### src/rtl/rx_buf_loader_if.sv
// Register-access port between the Rx buffer loader and regs_writer.
// The loader is the master: it drives the request, and regs_writer returns read data and ACK_Rx.
interface rx_buf_loader_if;
  logic       REQ_Rx;
  logic       RNW_Rx;
  logic [7:0] ADDR_Rx;
  logic [7:0] WR_DATA_Rx;
  logic [7:0] RD_DATA_Rx;
  logic       ACK_Rx;

  modport master (
    output REQ_Rx, RNW_Rx, ADDR_Rx, WR_DATA_Rx,
    input  RD_DATA_Rx, ACK_Rx
  );

  modport slave (
    input  REQ_Rx, RNW_Rx, ADDR_Rx, WR_DATA_Rx,
    output RD_DATA_Rx, ACK_Rx
  );
endinterface

### src/rtl/rx_buf_loader.sv
// Captures one received USB-PD message into a local buffer, then copies the byte count, frame type and
// message bytes into the TCPC register file and raises ALERT Receive-Status.
module rx_buf_loader #(
  parameter int unsigned MAX_BYTES   = 10,
  parameter logic [7:0]  ADDR_ALERT  = 8'h10,
  parameter logic [7:0]  ADDR_RXDET  = 8'h2F,
  parameter logic [7:0]  ADDR_RXCNT  = 8'h30,
  parameter int unsigned ACK_TIMEOUT = 64
) (
  input  logic                  CLK,
  input  logic                  RESET,
  input  logic                  MSG_START,
  input  logic                  BYTE_VALID,
  input  logic [7:0]            RX_BYTE,
  input  logic                  MSG_END,
  input  logic                  MSG_ERR,
  input  logic [2:0]            FRAME_TYPE,
  rx_buf_loader_if.master       bus,
  output logic                  BUSY,
  output logic                  DROP,
  output logic                  ERR
);
  localparam int unsigned CW = $clog2(MAX_BYTES + 1);
  localparam int unsigned TW = $clog2(ACK_TIMEOUT);

  typedef enum logic [2:0] {
    S_IDLE, S_RD_DET, S_RD_ALERT, S_WR_CNT, S_WR_FT, S_WR_BUF, S_WR_ALERT, S_DONE
  } state_t;

  state_t          state, state_n;
  logic            req_q, req_n;
  logic [TW-1:0]   timer, timer_n;
  logic [CW-1:0]   idx, idx_n;
  logic [7:0]      alert_l, alert_n;
  logic [2:0]      ft_l, ft_n;
  logic            drop_q, drop_n;
  logic            err_q, err_n;

  logic [CW-1:0]   cnt;
  logic            ovf;
  logic [7:0]      rx_mem [MAX_BYTES];

  logic            store_ok;
  logic [CW-1:0]   eff_cnt;
  logic [CW-1:0]   rem;
  logic            eff_ovf;
  logic            reject;

  // A byte arriving with MSG_END is counted before the acceptance decision.
  always_comb begin
    store_ok = BYTE_VALID && (cnt < CW'(MAX_BYTES));
    eff_cnt  = store_ok ? cnt + 1'b1 : cnt;
    eff_ovf  = ovf || (BYTE_VALID && !store_ok);
    rem      = eff_cnt - CW'(2);
    reject   = eff_ovf || (eff_cnt < CW'(2)) || (rem[1:0] != 2'b00) || (FRAME_TYPE > 3'd4);
  end

  always_ff @(posedge CLK) begin
    if (!RESET) begin
      cnt <= '0;
      ovf <= 1'b0;
    end else if (state == S_IDLE) begin
      if (MSG_START || MSG_ERR) begin
        cnt <= '0;
        ovf <= 1'b0;
      end else if (BYTE_VALID) begin
        if (store_ok) cnt <= cnt + 1'b1;
        else          ovf <= 1'b1;
      end
    end
  end

  always_ff @(posedge CLK) begin
    if (state == S_IDLE && !MSG_START && !MSG_ERR && store_ok)
      rx_mem[cnt] <= RX_BYTE;
  end

  always_ff @(posedge CLK) begin
    if (!RESET) begin
      state   <= S_IDLE;
      req_q   <= 1'b0;
      timer   <= '0;
      idx     <= '0;
      alert_l <= '0;
      ft_l    <= '0;
      drop_q  <= 1'b0;
      err_q   <= 1'b0;
    end else begin
      state   <= state_n;
      req_q   <= req_n;
      timer   <= timer_n;
      idx     <= idx_n;
      alert_l <= alert_n;
      ft_l    <= ft_n;
      drop_q  <= drop_n;
      err_q   <= err_n;
    end
  end

  // Each access state raises REQ from a low cycle, so REQ always idles one cycle between accesses.
  always_comb begin
    state_n = state;
    req_n   = req_q;
    timer_n = timer;
    idx_n   = idx;
    alert_n = alert_l;
    ft_n    = ft_l;
    drop_n  = 1'b0;
    err_n   = 1'b0;
    unique case (state)
      S_IDLE: begin
        if (MSG_ERR) begin
          drop_n = 1'b1;
        end else if (MSG_END) begin
          if (reject) begin
            drop_n = 1'b1;
          end else begin
            state_n = S_RD_DET;
            ft_n    = FRAME_TYPE;
            idx_n   = '0;
          end
        end
      end
      S_DONE: begin
        drop_n  = MSG_END;
        state_n = S_IDLE;
      end
      default: begin
        drop_n = MSG_END;
        if (!req_q) begin
          req_n   = 1'b1;
          timer_n = '0;
        end else if (bus.ACK_Rx) begin
          req_n = 1'b0;
          case (state)
            S_RD_DET: begin
              if (bus.RD_DATA_Rx[ft_l]) begin
                state_n = S_RD_ALERT;
              end else begin
                drop_n  = 1'b1;
                state_n = S_IDLE;
              end
            end
            S_RD_ALERT: begin
              if (bus.RD_DATA_Rx[2]) begin
                drop_n  = 1'b1;
                state_n = S_IDLE;
              end else begin
                alert_n = bus.RD_DATA_Rx;
                state_n = S_WR_CNT;
              end
            end
            S_WR_CNT:   state_n = S_WR_FT;
            S_WR_FT:    state_n = S_WR_BUF;
            S_WR_BUF: begin
              if (idx == cnt - 1'b1) state_n = S_WR_ALERT;
              else                   idx_n   = idx + 1'b1;
            end
            S_WR_ALERT: state_n = S_DONE;
            default:    state_n = S_IDLE;
          endcase
        end else if (timer == TW'(ACK_TIMEOUT - 1)) begin
          req_n   = 1'b0;
          err_n   = 1'b1;
          state_n = S_IDLE;
        end else begin
          timer_n = timer + 1'b1;
        end
      end
    endcase
  end

  always_comb begin
    bus.REQ_Rx     = req_q;
    bus.RNW_Rx     = 1'b0;
    bus.ADDR_Rx    = '0;
    bus.WR_DATA_Rx = '0;
    if (req_q) begin
      case (state)
        S_RD_DET: begin
          bus.RNW_Rx  = 1'b1;
          bus.ADDR_Rx = ADDR_RXDET;
        end
        S_RD_ALERT: begin
          bus.RNW_Rx  = 1'b1;
          bus.ADDR_Rx = ADDR_ALERT;
        end
        S_WR_CNT: begin
          bus.ADDR_Rx    = ADDR_RXCNT;
          bus.WR_DATA_Rx = 8'(cnt) + 8'd1;
        end
        S_WR_FT: begin
          bus.ADDR_Rx    = ADDR_RXCNT + 8'd1;
          bus.WR_DATA_Rx = {5'b0, ft_l};
        end
        S_WR_BUF: begin
          bus.ADDR_Rx    = ADDR_RXCNT + 8'd2 + 8'(idx);
          bus.WR_DATA_Rx = rx_mem[idx];
        end
        S_WR_ALERT: begin
          bus.ADDR_Rx    = ADDR_ALERT;
          bus.WR_DATA_Rx = alert_l | 8'h04;
        end
        default: ;
      endcase
    end
  end

  assign BUSY = (state != S_IDLE) && (state != S_DONE);
  assign DROP = drop_q;
  assign ERR  = err_q;
endmodule

### src/flat_wrapper.sv
// flat-port wrapper written by rule: the top's interface ports become plain ports
module rx_buf_loader_flat 
#(
  parameter int unsigned MAX_BYTES   = 10,
  parameter logic [7:0]  ADDR_ALERT  = 8'h10,
  parameter logic [7:0]  ADDR_RXDET  = 8'h2F,
  parameter logic [7:0]  ADDR_RXCNT  = 8'h30,
  parameter int unsigned ACK_TIMEOUT = 64
)
  (CLK, RESET, MSG_START, BYTE_VALID, RX_BYTE, MSG_END, MSG_ERR, FRAME_TYPE, BUSY, DROP, ERR, bus_REQ_Rx, bus_RNW_Rx, bus_ADDR_Rx, bus_WR_DATA_Rx, bus_RD_DATA_Rx, bus_ACK_Rx);
  rx_buf_loader_if bus_i ();
  input  logic CLK;
  input  logic RESET;
  input  logic MSG_START;
  input  logic BYTE_VALID;
  input  logic [7:0] RX_BYTE;
  input  logic MSG_END;
  input  logic MSG_ERR;
  input  logic [2:0] FRAME_TYPE;
  output logic BUSY;
  output logic DROP;
  output logic ERR;
  output wire logic [$bits(bus_i.REQ_Rx)-1:0] bus_REQ_Rx;
  output wire logic [$bits(bus_i.RNW_Rx)-1:0] bus_RNW_Rx;
  output wire logic [$bits(bus_i.ADDR_Rx)-1:0] bus_ADDR_Rx;
  output wire logic [$bits(bus_i.WR_DATA_Rx)-1:0] bus_WR_DATA_Rx;
  input wire logic [$bits(bus_i.RD_DATA_Rx)-1:0] bus_RD_DATA_Rx;
  input wire logic [$bits(bus_i.ACK_Rx)-1:0] bus_ACK_Rx;
  assign bus_REQ_Rx = bus_i.REQ_Rx;
  assign bus_RNW_Rx = bus_i.RNW_Rx;
  assign bus_ADDR_Rx = bus_i.ADDR_Rx;
  assign bus_WR_DATA_Rx = bus_i.WR_DATA_Rx;
  assign bus_i.RD_DATA_Rx = bus_RD_DATA_Rx;
  assign bus_i.ACK_Rx = bus_ACK_Rx;
  rx_buf_loader #(.MAX_BYTES(MAX_BYTES), .ADDR_ALERT(ADDR_ALERT), .ADDR_RXDET(ADDR_RXDET), .ADDR_RXCNT(ADDR_RXCNT), .ACK_TIMEOUT(ACK_TIMEOUT)) u_core (.CLK(CLK), .RESET(RESET), .MSG_START(MSG_START), .BYTE_VALID(BYTE_VALID), .RX_BYTE(RX_BYTE), .MSG_END(MSG_END), .MSG_ERR(MSG_ERR), .FRAME_TYPE(FRAME_TYPE), .bus(bus_i), .BUSY(BUSY), .DROP(DROP), .ERR(ERR));
endmodule
### config.mk
export PLATFORM = asap7
export DESIGN_NAME = rx_buf_loader_flat
export DESIGN_NICKNAME = d
export VERILOG_FILES = /design/src/rtl/rx_buf_loader_if.sv /design/src/rtl/rx_buf_loader.sv /design/src/flat_wrapper.sv
export SDC_FILE = /design/constraint.sdc
export NUM_CORES = 1
export LEC_CHECK = 0
export BUFFER_PORTS_ARGS = -buffer_cell BUFx2_ASAP7_75t_R
export CORE_MARGIN = 1.2
export CORE_UTILIZATION = 60
export CORNER = WC
export CTS_BUF_LIST = BUFx4_ASAP7_75t_R
export CTS_CLUSTER_SIZE = 25
export DETAILED_ROUTE_END_ITERATION = 16
export PLACE_DENSITY = 0.81
export SETUP_SLACK_MARGIN = 5.0
export SLEW_MARGIN = 40
export SYNTH_ARGS = -nofsm -noshare
export SYNTH_HDL_FRONTEND = slang
export SYNTH_SLANG_ARGS = --single-unit
### constraint.sdc
# times in ps, capacitances in fF
create_clock -name CLK -period 485 [get_ports CLK]
set_input_delay 48.5 -clock CLK [delete_from_list [all_inputs] [get_ports CLK]]
set_output_delay 48.5 -clock CLK [all_outputs]
set_load 5 [all_outputs]
==> results.cfg, run 1 <==
[critical_path]
critPathMaxStageDelay_ps = 107
cp_top_family = compound AO/OA/AOI/OAI gates
slowest_stage = DFFHQNx2
cp.required_ps = 437
arrival_ps = 538
crit_buf_inv = 3
path_max_fanout = 6
rr_startpoint = u_core.state[0]
crit_end = bus_WR_DATA_Rx[1]
crit_path_start_kind = register
reg2reg_slack_ps = 10
path_class = register to output pin
crit_cells = 8
worstReg2RegEnd = u_core.timer[3]
crit_path_end_kind = output pin
r2r_cells = 9
crit_chain = BUFx6f > BUFx12f > OA211x2 > OR3x1 > AND3x1 > AO21x1 > AO32x1 > BUFx3

[grt]
m3_usage = 0.229
grt_pass1_vias = 6214
grtUsageTotal = 0.108
gr-usage-m2 = 0.234
overflow = 0
grt_start_max_net_pins = 31
grt_pass1_wl_mm = 2.99
grt_use_m4 = 0.0329
grt_busiest_layer = M2

[synth]
syn-cell-area_sq_um = 91.8
synth_xor_area_frac = 0.0157
syn-num-nets = 786
synth_comb_area_leader = compound AO/OA/AOI/OAI gates
synthCells = 760
yosys_register_bits = 115
synth_compound_area_frac = 0.260
async_flop_share = 0
synth.distinct_cells = 38
yosysSeqAreaShare = 0.365
yosys.area_share.simple = 0.255
synthFlopType = DFFHQNx1
syn_area_per_cell_sq_um = 0.121
synth_warnings = 1
synth_fa_ha_area_frac = 0

[timing]
fin_crit_sh = 1.21
tightest_slew_ps = 154
rsz0062_at_grt = true
layout_setup_ws_ps = -102
setup_viol = 8
hold_violations = 0
final_max_slew_viol_count = 0
fin_worst_skew_ps = 6.96
max_clock_freq_ghz = 1.70
fin_tns_setup_ps = -739
period_needed_ps = 587
slew_headroom = 0.520
whs_ps = 11.8

[finish]
fin_nets = 843
areaGrowthSynthToFinish_pct = 10.5
layout-drive-gt1-share = 0.413
final_cell_mix = DFFHQNx1 (113), NAND2x1 (108), BUFx2 (84), OA21x2 (73), INVx1 (64)
diodes = 0
final_common_cell = DFFHQNx1
fin_util = 0.678

[clock_network]
clk_latency_ps = 109
cts_inserted_buffers = 17
cts_tree = built
root_buffer = BUFx4
htree_levels = 4
clk_path_buf_depth = 2
clkTransAtPathRegs_ps = 32
numClockSinks = 115

[route]
wl_per_cell_um = 2.08
ant_nets = 0
drt_pass1_iterations = 4
drcViolationCount = 0
num_vias = 6820
wl_mm = 1.91
via_per_inst = 7.41
dr.first_iter.drc_count = 210

[die]
dieArea_sq_um = 218
die_w_um = 14.8
fp.coreArea_sq_um = 150
die_h_um = 14.8
start_util = 0.614
row_count = 45
io_pins = 47

[place]
routabilityCongestion = 0.586
dp_hpwl_mm = 1.34
port_buffers = 45

[pwr]
vdd_ir_drop_max_mv = 1.59
p_per_area_mw_per_mm2 = 4260
power_leakage_nw = 1440

[flow_run]
maxCapViolCount = 0

[outcome]
status = finished, violations left
violations = negative setup slack

[worst_hold_path]
hp-class = input port to register
[final cells by class]
| cell class | count | area, sq um |
|---|---|---|
| Inverter | 70 | 3.16 |
| Fill cell | 725 | 48.2 |
| Clock buffer | 18 | 1.84 |
| Timing Repair Buffer | 118 | 10.1 |
| Tie cell | 1 | 0.0437 |
| Sequential cell | 115 | 33.6 |
| Clock inverter | 14 | 1.11 |
| Tap cell | 90 | 2.62 |
| Multi-Input combinational cell | 494 | 49.0 |
[registers in the layout (all words and copies together), names as in the netlist, named ones only]
register and flops:
u_core.cnt 4, u_core.state 3, u_core.bus.REQ_Rx 1, u_core.ovf 1, u_core.ERR 1, u_core.rx_mem 80, u_core.DROP 1, u_core.idx 4
u_core.alert_l 7, u_core.ft_l 3, u_core.timer 6
[per-stage QoR]
stage	setup WS (ps)	cells	power, mW	area [sq um]
finish	-102	920	0.432	101
global route	-119	920	0.442	101
CTS	-95.9	909	0.432	100
detailed placement	14.5	849	0.286	94.1
global placement	19.6	849	0.286	94.1
floorplan	11.5	760	0.280	91.8
[how the worst min path moves through the flow]
stage	from	end	slack (ps)	cells after the start
after floorplan	u_core.rx_mem[5][2]	u_core.rx_mem[5][2]	95	2
after global placement	u_core.rx_mem[7][1]	u_core.rx_mem[7][1]	98	2
after detailed placement	u_core.rx_mem[6][1]	u_core.rx_mem[6][1]	97	2
after CTS	BYTE_VALID	u_core.ovf	9	3
after global routing	BYTE_VALID	u_core.ovf	5	3
final	BYTE_VALID	u_core.ovf	12	3
[routing by layer]
metal  up-vias  share of wire  wire [um]
M1        2672              -          -
M2        3649           0.36        688
M3         454           0.51        981
M4          43           0.11        204
M5           2          0.020         38
M6           0              0          0
M7           -              0          0
[worst min-delay path, cell delays in order]
cell	delay, ps
BUFx2	34
AND3x1	26
OA21x2	34
[logic make-up (layout without fill, tap and decap cells)]
logic type	count (synthesis)	in the layout
buffers and inverters	150	220
AO/OA/AOI/OAI	225	225
other	1	1
AND/OR/NAND/NOR	260	260
flip-flops	115	115
XOR/XNOR	9	9
[synth_stat cells (3+ instances only)]
cell | number | area [sq um]
INVx1 | 69 | 3.02
OR3x1 | 24 | 2.10
OA211x2 | 57 | 6.65
NOR2x1 | 43 | 3.76
BUFx6f | 3 | 0.437
XNOR2x2 | 7 | 1.12
AO221x1 | 4 | 0.583
NAND2x1 | 110 | 9.62
OR4x1 | 4 | 0.408
AO21x1 | 58 | 5.07
AND3x1 | 29 | 2.54
OR2x2 | 7 | 0.612
AND4x1 | 8 | 0.816
AND5x1 | 3 | 0.350
BUFx3 | 15 | 1.31
BUFx2 | 61 | 4.45
DFFHQNx1 | 115 | 33.5
AND2x2 | 24 | 2.10
OA21x2 | 73 | 7.45
AO32x1 | 9 | 1.05
OR5x1 | 3 | 0.350
OAI21x1 | 13 | 1.52
[timing repair]
| action | 4_1_cts | 5_1_grt |
|---|---|---|
| gates cloned | 3 | 1 |
| pin swaps | 12 | 9 |
| setup buffers | 7 | 10 |
| hold endpoints to repair | 89 | 0 |
| endpoints found under the setup margin | 16 | 24 |
| hold buffers | 18 | 0 |
| gates resized for setup | 34 | 11 |
[where the power goes]
part | leakage [nW] | switching, mW | total, mW | internal [mW]
sequential | 354 | 0.00445 | 0.235 | 0.230
clock | 46.7 | 0.0895 | 0.151 | 0.0619
combinational | 1040 | 0.0186 | 0.0456 | 0.0260
Note: power is estimated with default switching activity, not from simulation.
==> run 2: changes to the inputs <==
--- a/config.mk
+++ b/config.mk
@@ -12,7 +12,7 @@
 export CTS_BUF_LIST = BUFx4_ASAP7_75t_R
 export CTS_CLUSTER_SIZE = 25
 export DETAILED_ROUTE_END_ITERATION = 16
-export PLACE_DENSITY = 0.81
+export PLACE_DENSITY = 0.87
 export SETUP_SLACK_MARGIN = 5.0
 export SLEW_MARGIN = 40
 export SYNTH_ARGS = -nofsm -noshare
==> results.cfg, run 2 (synthesis results as in run 1) <==
[finish]
final_common_cell = DFFHQNx1
largest_reg_flops = 80
diodes = 0
final_cell_mix = DFFHQNx1 (113), NAND2x1 (110), BUFx2 (93), OA21x2 (73), INVx1 (66)
num-fill-cells = 736
layout-drive-gt1-share = 0.407
fin_cells = 917
reg.largest.list = u_core.rx_mem x80, u_core.alert_l x7, u_core.timer x6
areaGrowthSynthToFinish_pct = 10.3
fin_area_sq_um = 101
regMostFlops = u_core.rx_mem
fin_nets = 840

[grt]
grt_busiest_layer = M2
overflow = 0
m3_usage = 0.224
grt_pass1_vias = 6129
grt_start_max_net_pins = 35
grt_pass1_wl_mm = 2.97
gr-usage-m2 = 0.231
grt_use_m4 = 0.0320
grtUsageTotal = 0.107

[route]
drcViolationCount = 0
dr.first_iter.drc_count = 213
num_vias = 6857
wl_mm = 1.91
via_per_inst = 7.48
drt_pass1_iterations = 4
ant_nets = 0
wl_per_cell_um = 2.08

[timing]
slew_headroom = 0.502
whs_ps = 12.6
tightest_slew_ps = 159
fin_worst_skew_ps = 7.45
layout_setup_ws_ps = -102
setup_viol = 9
period_needed_ps = 587
rsz0062_at_grt = true
hold_violations = 0
max_clock_freq_ghz = 1.70
fin_crit_sh = 1.21
final_max_slew_viol_count = 0

[clock_network]
clk_path_buf_depth = 2
root_buffer = BUFx4
cts_tree = built
numClockSinks = 115
clk_latency_ps = 108
htree_levels = 4
clkTransAtPathRegs_ps = 35
cts_inserted_buffers = 17

[outcome]
violations = negative setup slack
status = finished, violations left

[pwr]
p_sw_mw = 0.118
switching_share = 0.269
combinationalPowerShare = 0.104
clkPwrFrac = 0.358
p_per_area_mw_per_mm2 = 4320
p_seq_frac = 0.538
power_leakage_nw = 1410
p_int_mw = 0.318
vdd_ir_drop_max_mv = 1.68

[worst_hold_path]
worstHoldStart = BYTE_VALID
hp-class = input port to register

[die]
die_h_um = 14.8
start_util = 0.614
die_w_um = 14.8
fp.coreArea_sq_um = 150
row_count = 45
io_pins = 47
dieArea_sq_um = 218

[critical_path]
path_class = register to output pin
cp.required_ps = 437
rr_startpoint = u_core.state[0]
path_max_fanout = 28
crit_path_end_kind = output pin
arrival_ps = 538
crit_path_start_kind = register

[place]
numPlacedInstances = 851
routabilityCongestion = 0.579
dp_hpwl_mm = 1.38
placed_cell_area_sq_um = 94.5
port_buffers = 45

[flow_run]
maxCapViolCount = 0
[run 2: power by group through the flow]
stage / registers, mW / logic [mW] / clock network [mW]
after floorplan: 0.243 / 0.0368 / 0
after global placement: 0.244 / 0.0420 / 0
after detailed placement: 0.244 / 0.0427 / 0
after CTS: 0.235 / 0.0447 / 0.158
after global routing: 0.235 / 0.0471 / 0.165
final: 0.235 / 0.0455 / 0.156
[run 2: critical path, stage by stage, from the launching register on]
cell and delay, ps:
DFFHQNx2 108, BUFx6f 52, NAND2x1 24, OA211x2 41
OR3x1 27, AOI21x1 19, OR5x1 81, AOI21x1 22
BUFx2 46
[run 2: per-layer routing]
metal	share of wire	wire length (um)
M2	0.35	665
M3	0.50	954
M4	0.12	227
M5	0.030	58
M6	0	0
M7	0	0
[run 2: layout make-up]
| cell class | count | area (sq um) | area share |
|---|---|---|---|
| Tie cell | 1 | 0.0437 | 0.000432 |
| Tap cell | 90 | 2.62 | 0.0259 |
| Timing Repair Buffer | 115 | 9.37 | 0.0926 |
| Sequential cell | 115 | 33.6 | 0.332 |
| Clock inverter | 15 | 1.75 | 0.0173 |
| Multi-Input combinational cell | 494 | 49.0 | 0.484 |
| Inverter | 70 | 3.12 | 0.0308 |
| Clock buffer | 17 | 1.74 | 0.0171 |
[run 2: stage by stage]
step                utilization  worst slack [ps]  TNS [ps]  power (mW)
floorplan                     -              11.5         0       0.280
global placement          0.632              24.9         0       0.286
detailed placement        0.632              19.0         0       0.287
CTS                       0.666              -100      -720       0.437
global route              0.677              -118      -873       0.448
finish                    0.677              -102      -717       0.437
[run 2: worst paths after layout]
kind                              end  slack (ps)  cells after the start
hold reg to reg   u_core.rx_mem[7][2]          98                      2
setup reg to reg      u_core.timer[3]          -9                      9
setup / recovery    bus_WR_DATA_Rx[2]        -102                      8
hold / removal          u_core.cnt[3]          13                      3
[run 2: repair_timing]
item                                    CTS  global route
cloned                                    0             1
hold buffers                             17             1
hold endpoints to repair                 73             7
setup buffers                             3            12
resized for setup                         9            19
pin swaps                                 1             2
endpoints found under the setup margin   15            38
